$ cat src/rtl/linebuf_seq_ctrl.sv
`default_nettype none
// ============================================================================
// Module   : linebuf_seq_ctrl
// Purpose  : Per-row sequencer for the 2x2 greyscale line-buffer datapath.
//            Tracks pixel X/Y from the sensor valid strobes, drives the
//            write/read enables of the LINE_WIDTH-deep row FIFO, and flags
//            window validity and frame edges.
// Revision : 1.0 - initial release
// ----------------------------------------------------------------------------
// Ports
//   iCLK        in   1      pixel clock
//   iRST        in   1      synchronous active-low reset
//   iEN         in   1      sequencer enable; low forces IDLE
//   iFVAL       in   1      frame valid from capture
//   iDVAL       in   1      pixel valid
//   oWREN       out  1      row FIFO write enable (combinational)
//   oRDEN       out  1      row FIFO read enable (combinational)
//   oFIFO_CLR   out  1      1-cycle pulse: empty the FIFO before the next frame
//   oX_Cont     out  CNT_W  column of the pixel accepted one cycle earlier
//   oY_Cont     out  CNT_W  row of the pixel accepted one cycle earlier
//   oWIN_VALID  out  1      full 2x2 window available for that pixel
//   oPIX_VALID  out  1      registered copy of the accepted iDVAL
//   oSOF        out  1      1-cycle start-of-frame pulse
//   oEOF        out  1      1-cycle end-of-frame pulse
//   oERR        out  1      sticky truncation/overrun flag, cleared on ARM entry
// Build option
//   LINEBUF_SEQ_STATS_EN : adds oFRAME_CNT[15:0] (wraps) and oERR_CNT[7:0]
//                          (saturates).
// ============================================================================
module linebuf_seq_ctrl #(
   parameter int LINE_WIDTH  = 1280,
   parameter int FRAME_LINES = 960,
   parameter int CNT_W       = 11
) (
   input  logic             iCLK,
   input  logic             iRST,
   input  logic             iEN,
   input  logic             iFVAL,
   input  logic             iDVAL,
   output logic             oWREN,
   output logic             oRDEN,
   output logic             oFIFO_CLR,
   output logic [CNT_W-1:0] oX_Cont,
   output logic [CNT_W-1:0] oY_Cont,
   output logic             oWIN_VALID,
   output logic             oPIX_VALID,
   output logic             oSOF,
   output logic             oEOF,
   output logic             oERR
`ifdef LINEBUF_SEQ_STATS_EN
   ,
   output logic [15:0]      oFRAME_CNT,
   output logic [7:0]       oERR_CNT
`endif
);

   localparam logic [2:0] c_IDLE    = 3'd0;
   localparam logic [2:0] c_ARM     = 3'd1;
   localparam logic [2:0] c_PREFILL = 3'd2;
   localparam logic [2:0] c_STREAM  = 3'd3;
   localparam logic [2:0] c_DONE    = 3'd4;

   localparam logic [CNT_W-1:0] c_X_LAST = CNT_W'(LINE_WIDTH - 1);
   localparam logic [CNT_W-1:0] c_Y_LAST = CNT_W'(FRAME_LINES - 1);

   logic [2:0]       state_q, state_d;
   logic             fval_q;
   logic [CNT_W-1:0] x_q, y_q;
   logic             sat_q;
   logic [CNT_W-1:0] ox_q, oy_q;
   logic             pix_q, win_q, sof_q, err_q, abort_q;
   logic             err_d;

   logic w_in_frame, w_rise, w_accept, w_row_end, w_start, w_overrun, w_set_err;

   assign w_in_frame = (state_q == c_PREFILL) || (state_q == c_STREAM);
   assign w_rise     = iFVAL & ~fval_q;
   // Once the last pixel of the last row is in, the counters are saturated and
   // nothing more is accepted; the frame then ends on the iFVAL fall.
   assign w_accept   = iDVAL & iFVAL & w_in_frame & ~sat_q;
   assign w_row_end  = w_accept & (x_q == c_X_LAST);
   assign w_start    = (state_q == c_ARM) & iEN & w_rise;
   // A pixel beyond the final row while iFVAL is still high is an overrun.
   assign w_overrun  = (state_q == c_STREAM) & sat_q & iFVAL & iDVAL;
   assign w_set_err  = iEN & ((w_in_frame & ~iFVAL & (x_q != '0)) | w_overrun);

   // ---------------- state register ----------------
   always_ff @(posedge iCLK) begin
      if (!iRST) state_q <= c_IDLE;
      else       state_q <= state_d;
   end

   // ---------------- next-state logic ----------------
   always_comb begin
      state_d = state_q;
      if (!iEN) begin
         state_d = c_IDLE;
      end else begin
         case (state_q)
            c_IDLE:    state_d = c_ARM;
            c_ARM:     if (w_rise) state_d = c_PREFILL;
            c_PREFILL: begin
               if (!iFVAL)         state_d = c_DONE;
               else if (w_row_end) state_d = c_STREAM;
            end
            c_STREAM:  if (!iFVAL || w_overrun) state_d = c_DONE;
            c_DONE:    state_d = c_ARM;
            default:   state_d = c_IDLE;
         endcase
      end
   end

   // ---------------- output logic ----------------
   always_comb begin
      oWREN     = w_accept;
      oRDEN     = w_accept & (state_q == c_STREAM);
      oEOF      = (state_q == c_DONE);
      oFIFO_CLR = (state_q == c_DONE) | abort_q;
   end

   // Entering ARM wipes the error flag; otherwise it is sticky.
   always_comb begin
      err_d = err_q;
      if ((state_d == c_ARM) && (state_q != c_ARM)) err_d = 1'b0;
      else if (w_set_err)                           err_d = 1'b1;
   end

   // ---------------- counters and registered flags ----------------
   always_ff @(posedge iCLK) begin
      if (!iRST) begin
         fval_q  <= 1'b0;
         x_q     <= '0;
         y_q     <= '0;
         sat_q   <= 1'b0;
         ox_q    <= '0;
         oy_q    <= '0;
         pix_q   <= 1'b0;
         win_q   <= 1'b0;
         sof_q   <= 1'b0;
         err_q   <= 1'b0;
         abort_q <= 1'b0;
      end else begin
         fval_q  <= iFVAL;
         sof_q   <= w_start;
         abort_q <= ~iEN & w_in_frame;
         pix_q   <= w_accept;
         win_q   <= w_accept & (x_q != '0) & (y_q != '0);
         err_q   <= err_d;
         if (w_accept) begin
            ox_q <= x_q;
            oy_q <= y_q;
         end
         if (w_start) begin
            x_q   <= '0;
            y_q   <= '0;
            sat_q <= 1'b0;
         end else if (w_accept) begin
            if (x_q == c_X_LAST) begin
               x_q <= '0;
               if (y_q == c_Y_LAST) sat_q <= 1'b1;
               else                 y_q   <= y_q + 1'b1;
            end else begin
               x_q <= x_q + 1'b1;
            end
         end
      end
   end

   assign oX_Cont    = ox_q;
   assign oY_Cont    = oy_q;
   assign oPIX_VALID = pix_q;
   assign oWIN_VALID = win_q;
   assign oSOF       = sof_q;
   assign oERR       = err_q;

`ifdef LINEBUF_SEQ_STATS_EN
   logic [15:0] frame_cnt_q;
   logic [7:0]  err_cnt_q;

   always_ff @(posedge iCLK) begin
      if (!iRST) begin
         frame_cnt_q <= '0;
         err_cnt_q   <= '0;
      end else begin
         if (state_q == c_DONE)                   frame_cnt_q <= frame_cnt_q + 1'b1;
         if (w_set_err && (err_cnt_q != 8'hFF))   err_cnt_q   <= err_cnt_q + 1'b1;
      end
   end

   assign oFRAME_CNT = frame_cnt_q;
   assign oERR_CNT   = err_cnt_q;
`endif

endmodule
`default_nettype wire

$ cat config.mk
export PLATFORM = asap7
export DESIGN_NAME = linebuf_seq_ctrl
export DESIGN_NICKNAME = d
export VERILOG_FILES = /design/src/rtl/linebuf_seq_ctrl.sv
export SDC_FILE = /design/constraint.sdc
export NUM_CORES = 1
export LEC_CHECK = 0
export ABC_AREA = 1
export BUFFER_PORTS_ARGS = -buffer_cell BUFx2_ASAP7_75t_R
export CAP_MARGIN = 15
export CORE_UTILIZATION = 55
export CORNER = TC
export DETAILED_ROUTE_END_ITERATION = 8
export PLACE_DENSITY = 0.85
export SETUP_SLACK_MARGIN = 30.0
export SYNTH_ARGS = -nofsm -noshare
export SYNTH_HDL_FRONTEND = slang
export SYNTH_SLANG_ARGS = --single-unit
export TNS_END_PERCENT = 50
$ cat constraint.sdc
# times in ps, capacitances in fF
create_clock -name iCLK -period 610 [get_ports iCLK]
set_input_delay 30.5 -clock iCLK [delete_from_list [all_inputs] [get_ports iCLK]]
set_output_delay 30.5 -clock iCLK [all_outputs]
set_load 2 [all_outputs]
; Word-level counts from Yosys, hierarchy flattened
; Index checks and enable logic that the tools add are counted.
; W data, S select, Z words.
[word_totals]
register_bits = 54
in_bits = 5
out_inout_bits = 30
[classes]
n_addsub = 2
eq_ne = 8
mux = 7
bitwise_logic = 25
reduce_logical = 12
[ops]
columns = cell, count
row1 = $add A11 B1 Y11 const B, 2
row2 = $reduce_bool A11 Y1, 2
row3 = $and A1 B1 Y1, 17
row4 = $mux W3, 5
row5 = $pmux W3 S4, 1
row6 = $eq A11 B10 Y1 const B, 1
row7 = $eq A11 B11 Y1 const B, 1
row8 = $mux W11, 1
row9 = $eq A3 B1 Y1 const B, 2
row10 = $eq A3 B2 Y1 const B, 2
row11 = $not A1 Y1, 6
row12 = $reduce_and A3 Y1, 2
row13 = $reduce_or A2 Y1, 3
row14 = $eq A3 B3 Y1 const B, 1
row15 = $logic_not A3 Y1, 1
row16 = $ne A3 B1 Y1 const B, 1
row17 = $logic_or A1 B1 Y1, 2
row18 = $or A1 B1 Y1, 2
row19 = $logic_and A1 B1 Y1, 1
row20 = $logic_not A1 Y1, 1

; Longest topological paths before layout
; Gate-level depths: netlist (run 1).
[logic_depth]
word_depth = 12
mapped_depth = 10
mapped_depth_nobuf = 9

; Worst setup path after synthesis (run 1)
; OpenSTA, ideal clock, no wires.
[synth_path]
path_kind = register to register
startpoint = register y_q[0]
endpoint = register y_q[0]
setup_time_ps = 20.9
arrival_ps = 231.1
slack_ps = 358.1
path_stages_with_launch = 10
n_path_buf = 2
synth_period_minus_slack_ps = 251.9
cell_sequence = DFFHQNx1 > NOR2x2 > NAND3x2 > INVx1 > AND3x1 > BUFx6f > NOR2x2 > BUFx6f > NAND2x1 > AOI21x1
[synth_between]
elab_chain_cells = 3
[synth_rtl]
columns = item, line_no
row1 = start: declaration, 68  ; logic [CNT_W-1:0] x_q, y_q;
row2 = start signal: assignment, 161  ; else y_q <= y_q + 1'b1;
row3 = branches (longest 3 deep; another with $add A11 B1 Y11), --
; Parallel ways; which one is timed is not known.
; A chain may end at the register's enable or synchronous reset.

; Worst setup path after layout (run 1)
[layout_path]
startpoint = register state_q[2]
endpoint = register y_q[5]
[layout_between]
elab_chain_cells = 5
[layout_rtl]
columns = item, line_no
row1 = start: declaration, 66  ; logic [2:0] state_q, state_d;
row2 = start signal: assignment, 89  ; if (!iRST) state_q <= c_IDLE;
row3 = start signal: assignment, 90  ; else state_q <= state_d;
row4 = $eq A3 B2 Y1, 76  ; assign w_in_frame = (state_q == c_PREFILL) || (state_q == c_STREAM);
row5 = $logic_or A1 B1 Y1, 76
row6 = $and A1 B1 Y1 (2 in a row), 80  ; assign w_accept = iDVAL & iFVAL & w_in_frame & ~sat_q;
row7 = $reduce_and A3 Y1 (no line), --
; Several ways; a longest one is shown, not always the timed one.

==> results of run 1 <==
==> power groups by stage <==
stage	Combinational, mW	Sequential (mW)	Clock [mW]
after global routing	0.0108	0.105	0.0668
after CTS	0.0103	0.105	0.0644
after global placement	0.00990	0.110	0
final	0.0103	0.105	0.0641
after floorplan	0.00882	0.110	0
after detailed placement	0.0100	0.110	0
==> critical path: cells and delay by family, from the launching register on <==
kind / cells / cell delay, ps
AOI/OAI and AO/OA: 1 / 12
buffers and inverters: 2 / 85
DFF: 1 / 70
and+or+nand+nor: 6 / 240
==> sequential cells by signal, summed over array words and instances, names as in the netlist <==
| register | count |
|---|---|
| oX_Cont | 11 |
| oY_Cont | 11 |
| abort_q | 1 |
| fval_q | 1 |
| sat_q | 1 |
| oERR | 1 |
| oPIX_VALID | 1 |
| oWIN_VALID | 1 |
| oSOF | 1 |
| x_q | 11 |
| state_q | 3 |
| y_q | 11 |
==> cells in the final DEF, fill, tap and decap left out, types with 3 or more instances in the layout <==
cell      count
OA21x2       38
DFFHQNx1     54
AOI21x1      23
BUFx2        42
AND2x2       11
OR4x1         3
NAND3x1       5
NAND2x1      25
AND3x1       13
NAND2x2       3
XOR2x2       10
OAI21x1      16
OR3x1         8
NOR2x1       20
AO21x1        9
INVx1        56
NOR2x2        4
==> Yosys cell counts <==
cell type  count  area (um2)
AND2x2        11       0.962
AND2x4         2       0.292
AND3x1        13        1.14
AND3x2         1       0.102
AND4x1         2       0.204
AO21x1         9       0.787
AOI21x1       23        2.68
BUFx2          6       0.437
BUFx3          4       0.350
BUFx4f         2       0.233
BUFx6f         3       0.437
DFFHQNx1      54        15.7
INVx1         56        2.45
INVx2          1      0.0583
INVx3          2       0.146
NAND2x1       25        2.19
NAND2x2        3       0.437
NAND3x1        5       0.802
NAND3x2        2       0.583
NOR2x1        20        1.75
NOR2x2         4       0.583
NOR3x1         1       0.160
NOR3x2         1       0.292
OA211x2        2       0.233
OA21x2        38        3.88
OAI21x1       16        1.87
OR2x2          1      0.0875
OR3x1          8       0.700
OR4x1          3       0.306
XOR2x2        10        1.60
==> final timing paths <==
path | startpoint | cells past startpoint | slack [ps] | end
max reg2reg | state_q[2]$_SDFF_PN0_ | 9 | 184 | y_q[5]$_SDFFE_PP0P_
min reg2reg | sat_q$_SDFFE_PP0P_ | 1 | 59 | sat_q$_SDFFE_PP0P_
max | state_q[2]$_SDFF_PN0_ | 9 | 184 | y_q[5]$_SDFFE_PP0P_
min | iFVAL | 3 | 7 | fval_q$_SDFF_PN0_
==> logic make-up after synthesis <==
group                     count (synthesis)
AOI/OAI and AO/OA                        88
DFF                                      54
and+or+nand+nor                         102
xor gates and xnor gates                 10
buffers and inverters                    74
==> cell type report <==
type / instances / area, um2
clock buffer: 7 / 0.919
clock inverter: 1 / 0.117
fill: 385 / 26.7
inverter: 59 / 2.65
multi-input combinational: 200 / 21.6
sequential: 54 / 15.7
tap: 62 / 1.81
timing repair buffer: 37 / 2.70
==> layer usage <==
metal  GRT usage (%)  routed length [um]
M2              16.6                 269
M3              13.7                 300
M4              2.56                  57
M5              1.65                  10
M6                 0                   0
M7                 0                   0
==> flow_metrics.py, run 1 <==
metrics = {
    "outcome": {
        "status": "completed",
    },
    "detailed_routing": {
        "via_count": 2575,
        "via_per_inst": 6.13,
        "drtIter0Drc": 49,
        "routedWlPerCell_um": 1.52,
        "dr.pass1.iters": 4,
        "drc_errors": 0,
        "antenna_left": 0,
        "wirelength_um": 638,
    },
    "floorplan": {
        "rows": 31,
        "chipWidth_um": 10.7,
        "core_um2": 72.3,
        "die_y_um": 10.7,
        "ios": 35,
        "initial_core_util_pct": 57.4,
        "dieArea_um2": 114,
    },
    "place": {
        "pre_cts_ws_ps": 196,
        "place_hpwl_um": 478,
        "gp_congestion": 0.531,
        "placed_area_um2": 44.3,
        "port_buffers": 34,
        "dp.cells": 409,
    },
    "setup_path": {
        "crit_required_ps": 668,
        "slowest_stage": "DFFHQNx1",
        "cpPeakStageDelay_ps": 70,
        "path_cells": "INVx3, NOR2x2, AND2x4, NAND2x2, INVx3, NAND2x2, NOR2x2, NAND2x1, AOI21x1",
        "worstSetupEndpointType": "flop",
        "critPathLaunchType": "flop",
        "crit_arrival_ps": 483,
        "critPathKind": "reg2reg",
        "cp_max_fo": 32,
    },
    "power_and_ir_drop": {
        "p_leak_nw": 43.1,
        "p_int_uw": 138,
        "swShare_pct": 23.1,
        "fin_total_pwr_uw": 179,
        "seq_power_share_pct": 58.5,
        "vdd_drop_max_v": 0.00112,
        "combinationalPowerShare_pct": 5.7,
        "p_switching_uw": 41.3,
        "p_per_area_mw_per_mm2": 3930,
        "clock_power_share_pct": 35.8,
    },
    "grt": {
        "grt_pass1_vias": 2425,
        "grt_pass1_wl_mm": 1.05,
        "grt_max_degree": 33,
        "track_usage_pct": 7.07,
        "overflow": 0,
    },
    "synth": {
        "syn_avg_cell_area_um2": 0.127,
        "ys_types": 30,
        "synthSimpleGateAreaFrac_pct": 25.5,
        "syn_nets": 333,
        "syn_area_um2": 41.5,
        "synth_fa_ha_area_share_pct": 0,
        "synth-seq-area-share_pct": 37.9,
        "synth_compound_area_share_pct": 22.8,
        "synthCells": 328,
        "synth_comb_area_leader": "simple AND/OR/NAND/NOR gates",
        "synthXorXnorAreaFrac_pct": 3.87,
        "synth-seq-cells": 54,
        "yosysWarnings": 1,
    },
    "clock_tree": {
        "clk_latency_ps": 61,
        "cts_root_buf": "BUFx2",
        "ctsResizeCount": 0,
        "postCtsSetupBuffers": 0,
        "ctsHoldBuffers": 2,
        "htreeDepth": 2,
        "cts_num_sinks": 54,
        "numCtsBuffers": 5,
        "cts_tree": "done",
        "clk_pin_slew_ps": 51,
        "clock_path_buffers": 2,
    },
    "sta": {
        "worst_slack_ps": 184,
        "finalSetupTns_ps": 0,
        "finalHoldViolCount": 0,
        "fin_worst_skew_ps": 7.84,
        "tightest_slew_ps": 160,
        "post-route-min-period_ps": 426,
        "fmax_mhz": 2350,
        "slew_headroom_pct": 49.9,
        "whs_ps": 6.50,
        "drv_slew": 0,
        "setup_viol": 0,
        "post-route-period-util_pct": 69.8,
        "grt_setup_unrepaired": "no",
    },
    "cells_and_area": {
        "fin_cells": 420,
        "n_antenna_cell": 0,
        "final_design_area_no_fill_um2": 45.6,
        "final_util_pct": 63.0,
        "nets": 362,
        "drive_gt1_share_pct": 34.4,
        "syn2layout_area_growth_pct": 9.84,
    },
    "min_path": {
        "min_path_type": "in2reg",
    },
    "flow_run": {
        "maxCapViolCount": 0,
    },
}
Power figures use the tool's default switching activity.
==> run 2, diff against run 1 <==
==> constraint.sdc (replaced) <==
# times in ps, capacitances in fF
create_clock -name iCLK -period 426 [get_ports iCLK]
set_input_delay 21.3 -clock iCLK [delete_from_list [all_inputs] [get_ports iCLK]]
set_output_delay 21.3 -clock iCLK [all_outputs]
set_load 2 [all_outputs]
==> flow_metrics.py, run 2 (synthesis results as in run 1) <==
metrics = {
    "grt": {
        "overflow": 0,
        "grt_max_degree": 32,
        "grt_pass1_wl_mm": 1.06,
        "track_usage_pct": 7.24,
        "grt_pass1_vias": 2511,
    },
    "clock_tree": {
        "clk_pin_slew_ps": 47,
        "cts_num_sinks": 54,
        "cts_tree": "done",
        "clock_path_buffers": 2,
        "cts_root_buf": "BUFx2",
        "htreeDepth": 2,
        "clk_latency_ps": 60,
        "postCtsSetupBuffers": 0,
        "numCtsBuffers": 5,
        "ctsResizeCount": 0,
    },
    "power_and_ir_drop": {
        "vdd_drop_max_v": 0.00187,
        "combinationalPowerShare_pct": 5.7,
        "swShare_pct": 21.4,
        "p_int_uw": 205,
        "seq_power_share_pct": 57.4,
        "clock_power_share_pct": 36.9,
        "p_per_area_mw_per_mm2": 5690,
        "p_leak_nw": 43.8,
        "p_switching_uw": 55.9,
    },
    "floorplan": {
        "initial_core_util_pct": 57.4,
        "chipWidth_um": 10.7,
        "core_um2": 72.3,
        "rows": 31,
        "dieArea_um2": 114,
        "ios": 35,
        "die_y_um": 10.7,
    },
    "setup_path": {
        "cp_max_fo": 29,
        "critPathLaunchType": "flop",
        "r2r_slack_ps": 99,
        "critPathKind": "reg2reg",
        "r2r-start": "state_q[1]$_SDFF_PN0_",
        "crit_arrival_ps": 384,
        "crit_required_ps": 483,
        "r2r_end": "y_q[10]$_SDFFE_PP0P_",
        "r2r_cells": 8,
        "worstSetupEndpointType": "flop",
    },
    "min_path": {
        "min-delay-start": "iEN",
        "holdPathEnd": "state_q[2]$_SDFF_PN0_",
        "worstHoldPathCells": 4,
        "min_path_type": "in2reg",
    },
    "detailed_routing": {
        "via_count": 2592,
        "drc_errors": 0,
        "antenna_left": 0,
        "routedWlPerCell_um": 1.49,
        "drtIter0Drc": 33,
        "via_per_inst": 6.13,
        "dr.pass1.iters": 2,
        "wirelength_um": 632,
    },
    "sta": {
        "slew_headroom_pct": 68.3,
        "post-route-min-period_ps": 327,
        "post-route-period-util_pct": 76.6,
        "fmax_mhz": 3060,
        "setup_viol": 0,
        "finalHoldViolCount": 0,
        "tightest_slew_ps": 101,
        "fin_worst_skew_ps": 6.50,
        "grt_setup_unrepaired": "no",
        "finalSetupTns_ps": 0,
        "drv_slew": 0,
    },
    "place": {
        "place_hpwl_um": 476,
        "port_buffers": 34,
        "dp.cells": 411,
        "gp_congestion": 0.530,
        "placed_area_um2": 44.5,
    },
    "cells_and_area": {
        "layout_commonest_cell": "INVx1",
        "multi_input_area_um2": 21.6,
        "fin_cells": 423,
        "fillers": 376,
        "seqCellArea_um2": 15.7,
        "nets": 365,
        "n_antenna_cell": 0,
        "layout_common_cells": "INVx1 (56), DFFHQNx1 (54), BUFx2 (43), OA21x2 (38), NAND2x1 (25)",
        "syn2layout_area_growth_pct": 10.6,
        "drive_gt1_share_pct": 34.9,
        "final_design_area_no_fill_um2": 45.9,
    },
    "outcome": {
        "status": "completed",
    },
    "flow_run": {
        "maxCapViolCount": 0,
    },
}
[run 2: changes by cell type in the layout (fill, tap and decap cells not counted), sizes merged]
cell  change
BUF       +4
INV       -1
[run 2: metrics by stage]
step	setup WS, ps	hold WS [ps]	power [mW]	util [%]
final	99.5	4.69	0.261	63.5
after global routing	90.0	2.50	0.267	63.5
after detailed placement	105	50.1	0.172	61.5
after global placement	111	51.5	0.171	61.5
after CTS	103	5.03	0.263	63.5
after floorplan	174	23.9	0.170	-
[run 2: power groups by stage]
stage	Clock, mW	Combinational (mW)	Sequential (mW)
floorplan	0	0.0126	0.157
global route	0.101	0.0157	0.150
global placement	0	0.0142	0.157
finish	0.0963	0.0149	0.150
CTS	0.0975	0.0150	0.150
detailed placement	0	0.0144	0.157
[run 2: cell type report]
| type | instances | area share [%] |
|---|---|---|
| clock buffers | 8 | 2.45 |
| inverters | 59 | 5.78 |
| multi-input cells | 200 | 47.1 |
| flip-flops and latches | 54 | 34.3 |
| well taps | 62 | 3.94 |
| repair buffers | 40 | 6.41 |
[run 2: how the worst max path moves through the flow]
stage	slack, ps	cells past startpoint	endpoint	from
floorplan	174	9	y_q[0]$_SDFFE_PP0P_	y_q[0]$_SDFFE_PP0P_
global placement	111	8	y_q[8]$_SDFFE_PP0P_	state_q[1]$_SDFF_PN0_
detailed placement	105	8	y_q[8]$_SDFFE_PP0P_	state_q[1]$_SDFF_PN0_
CTS	103	8	y_q[10]$_SDFFE_PP0P_	state_q[1]$_SDFF_PN0_
global route	90	8	y_q[8]$_SDFFE_PP0P_	state_q[1]$_SDFF_PN0_
finish	99	8	y_q[10]$_SDFFE_PP0P_	state_q[1]$_SDFF_PN0_
[run 2: repair_timing]
action	in CTS	in global routing
endpoints found under the setup margin	0	0
hold buffers	4	0
endpoints found under the hold margin	5	0
[run 2: worst max-delay path, cell delays in order (launching register included)]
cell,delay (ps)
DFFHQNx1,79
NOR2x2,24
AND2x4,25
NAND2x2,12
INVx3,34
NAND2x2,57
NOR2x2,49
NAND2x1,24
AOI21x1,12
[run 2: per-layer routing]
metal / up-vias / track usage [%] / wire, um / share of wire (%)
M4: 14 / 3.07 / 65 / 10
M1: 1101 / - / - / -
M3: 104 / 14.7 / 296 / 47
M5: 0 / 1.73 / 9 / 1.4
M2: 1373 / 15.7 / 261 / 41
M6: 0 / 0 / 0 / 0
M7: - / 0 / 0 / 0
==> run 3, diff against run 2 <==
--- a/config.mk
+++ b/config.mk
@@ -8,10 +8,10 @@
 export ABC_AREA = 1
 export BUFFER_PORTS_ARGS = -buffer_cell BUFx2_ASAP7_75t_R
 export CAP_MARGIN = 15
-export CORE_UTILIZATION = 55
+export CORE_UTILIZATION = 53
 export CORNER = TC
 export DETAILED_ROUTE_END_ITERATION = 8
-export PLACE_DENSITY = 0.85
+export PLACE_DENSITY = 0.86
 export SETUP_SLACK_MARGIN = 30.0
 export SYNTH_ARGS = -nofsm -noshare
 export SYNTH_HDL_FRONTEND = slang
==> constraint.sdc (replaced) <==
# times in ps, capacitances in fF
create_clock -name iCLK -period 279 [get_ports iCLK]
set_input_delay 13.95 -clock iCLK [delete_from_list [all_inputs] [get_ports iCLK]]
set_output_delay 13.95 -clock iCLK [all_outputs]
set_load 2 [all_outputs]
==> flow_metrics.py, run 3 (synthesis results as in run 1) <==
metrics = {
    "setup_path": {
        "cpPeakStageDelay_ps": 69,
        "crit_top_cell": "INVx3",
        "critPathKind": "reg2out",
        "worstSetupEndpointType": "output pin",
        "critPathLaunchType": "flop",
        "path_cells": "INVx3, NOR2x2, AND2x4, NAND2x2, INVx3, BUFx12f, BUFx6f",
        "crit_arrival_ps": 251,
        "critPathBufInv": 4,
        "slowest_stage": "DFFHQNx1",
        "critical-path-top-delay-family": "flip-flops",
        "crit_required_ps": 265,
        "cp_max_fo": 4,
    },
    "place": {
        "place_hpwl_um": 506,
        "port_buffers": 34,
        "gp_congestion": 0.542,
    },
    "floorplan": {
        "dieArea_um2": 118,
        "core_um2": 76.0,
        "rows": 32,
        "chipWidth_um": 10.8,
        "die_y_um": 10.8,
        "initial_core_util_pct": 54.6,
        "ios": 35,
    },
    "power_and_ir_drop": {
        "p_int_uw": 284,
        "seq_power_share_pct": 62.0,
        "clock_power_share_pct": 30.9,
        "vdd_drop_max_v": 0.00290,
        "p_per_area_mw_per_mm2": 7370,
        "swShare_pct": 23.1,
        "fin_total_pwr_uw": 369,
        "p_switching_uw": 85.1,
        "combinationalPowerShare_pct": 7.1,
        "p_leak_nw": 53.5,
    },
    "cells_and_area": {
        "n_antenna_cell": 0,
        "drive_gt1_share_pct": 42.3,
        "nets": 408,
        "layout_commonest_cell": "INVx1",
        "syn2layout_area_growth_pct": 20.7,
        "final_util_pct": 65.8,
        "layout_common_cells": "INVx1 (55), DFFHQNx1 (54), BUFx2 (45), OA21x2 (38), BUFx3 (34)",
    },
    "sta": {
        "tightest_slew_ps": 68.2,
        "post-route-period-util_pct": 95.1,
        "finalHoldViolCount": 0,
        "fin_worst_skew_ps": 6.48,
        "fmax_mhz": 3770,
        "whs_ps": 8.92,
        "grt_setup_unrepaired": "yes",
        "slew_headroom_pct": 78.7,
        "finalSetupTns_ps": 0,
        "setup_viol": 0,
        "drv_slew": 0,
        "post-route-min-period_ps": 265,
    },
    "clock_tree": {
        "clock_path_buffers": 2,
        "numCtsBuffers": 5,
        "htreeDepth": 2,
        "cts_tree": "done",
        "cts_root_buf": "BUFx2",
        "clk_pin_slew_ps": 48,
        "clk_latency_ps": 59,
        "cts_num_sinks": 54,
    },
    "detailed_routing": {
        "dr.pass1.iters": 4,
        "m3WireLength_um": 363,
        "via_per_inst": 6.25,
        "drt-m2-wl_um": 283,
        "drc_errors": 0,
        "wirelength_um": 740,
        "via_count": 2924,
        "dr_wl_m4_um": 72,
        "routedWlPerCell_um": 1.58,
        "antenna_left": 0,
        "drtIter0Drc": 43,
    },
    "grt": {
        "grt_max_degree": 27,
        "overflow": 0,
        "grt_pass1_wl_mm": 1.25,
        "track_usage_pct": 7.79,
        "grt_pass1_vias": 2785,
    },
    "flow_run": {
        "maxCapViolCount": 0,
    },
    "outcome": {
        "status": "completed",
    },
    "min_path": {
        "min_path_type": "in2reg",
    },
}
-- run 3: cell types whose count changed in the layout (fill, tap and decap cells not counted) --
cell	before	now
INVx3	2	3
BUFx12f	0	1
AND3x2	1	2
INVx1	56	55
BUFx24	1	0
BUFx3	2	34
BUFx2	43	45
AND3x1	13	12
BUFx4f	1	2
BUFx6f	0	7
NOR2x2	4	5
-- run 3: cell type report --
class	count	area, um2
Multi-Input combinational cell	201	21.8
Fill cell	372	26.0
Tap cell	64	1.87
Inverter	59	2.68
Clock buffer	8	0.758
Timing Repair Buffer	82	7.22
Sequential cell	54	15.7
-- run 3: final timing paths --
check	endpoint	slack (ps)	from	depth (start not counted)
setup / recovery	oWREN	14	state_q[2]$_SDFF_PN0_	7
hold / removal	fval_q$_SDFF_PN0_	9	iFVAL	4
hold reg to reg	sat_q$_SDFFE_PP0P_	59	sat_q$_SDFFE_PP0P_	1
setup reg to reg	oERR$_SDFFE_PP0P_	15	state_q[2]$_SDFF_PN0_	10
-- run 3: worst register-to-register path, stage delays in order, from the launching register on --
cell      delay (ps)
DFFHQNx1          69
INVx3             16
NOR2x2            13
AND2x4            23
NAND2x2           17
INVx3             16
BUFx12f           21
BUFx3             28
NAND3x1           23
AOI21x1           16
AOI21x1           14
-- run 3: timing repair --
| item | in CTS | in global routing |
|---|---|---|
| hold buffers | 7 | 0 |
| cloned | 1 | 1 |
| pin swaps | 6 | 11 |
| setup endpoints to repair | 21 | 47 |
| setup buffers | 18 | 3 |
| resized for setup | 14 | 12 |
| endpoints found under the hold margin | 7 | 0 |
-- run 3: metal layers --
layer  track usage [%]  vias to the layer above  share of wire (%)
M1                   -                     1188                  -
M2                18.3                     1555                 38
M3                15.4                      159                 49
M4                1.97                       22                9.7
M5                2.22                        0                2.7
M6                   0                        0                  0
M7                   0                        -                  0
-- run 3: stage by stage --
step	instances	setup slack [ps]	cell area (um2)
floorplan	328	28.2	41.5
global placement	430	17.6	46.0
detailed placement	430	10.1	46.0
CTS	464	13.5	49.4
global route	468	6.04	50.1
finish	468	13.8	50.1
-- run 3: power by group through the flow --
stage                     clock, mW  combinational [mW]  sequential, mW
after floorplan                   0              0.0192           0.240
after global placement            0              0.0234           0.240
after detailed placement          0              0.0235           0.240
after CTS                     0.115              0.0259           0.229
after global routing          0.121              0.0275           0.229
final                         0.114              0.0262           0.229
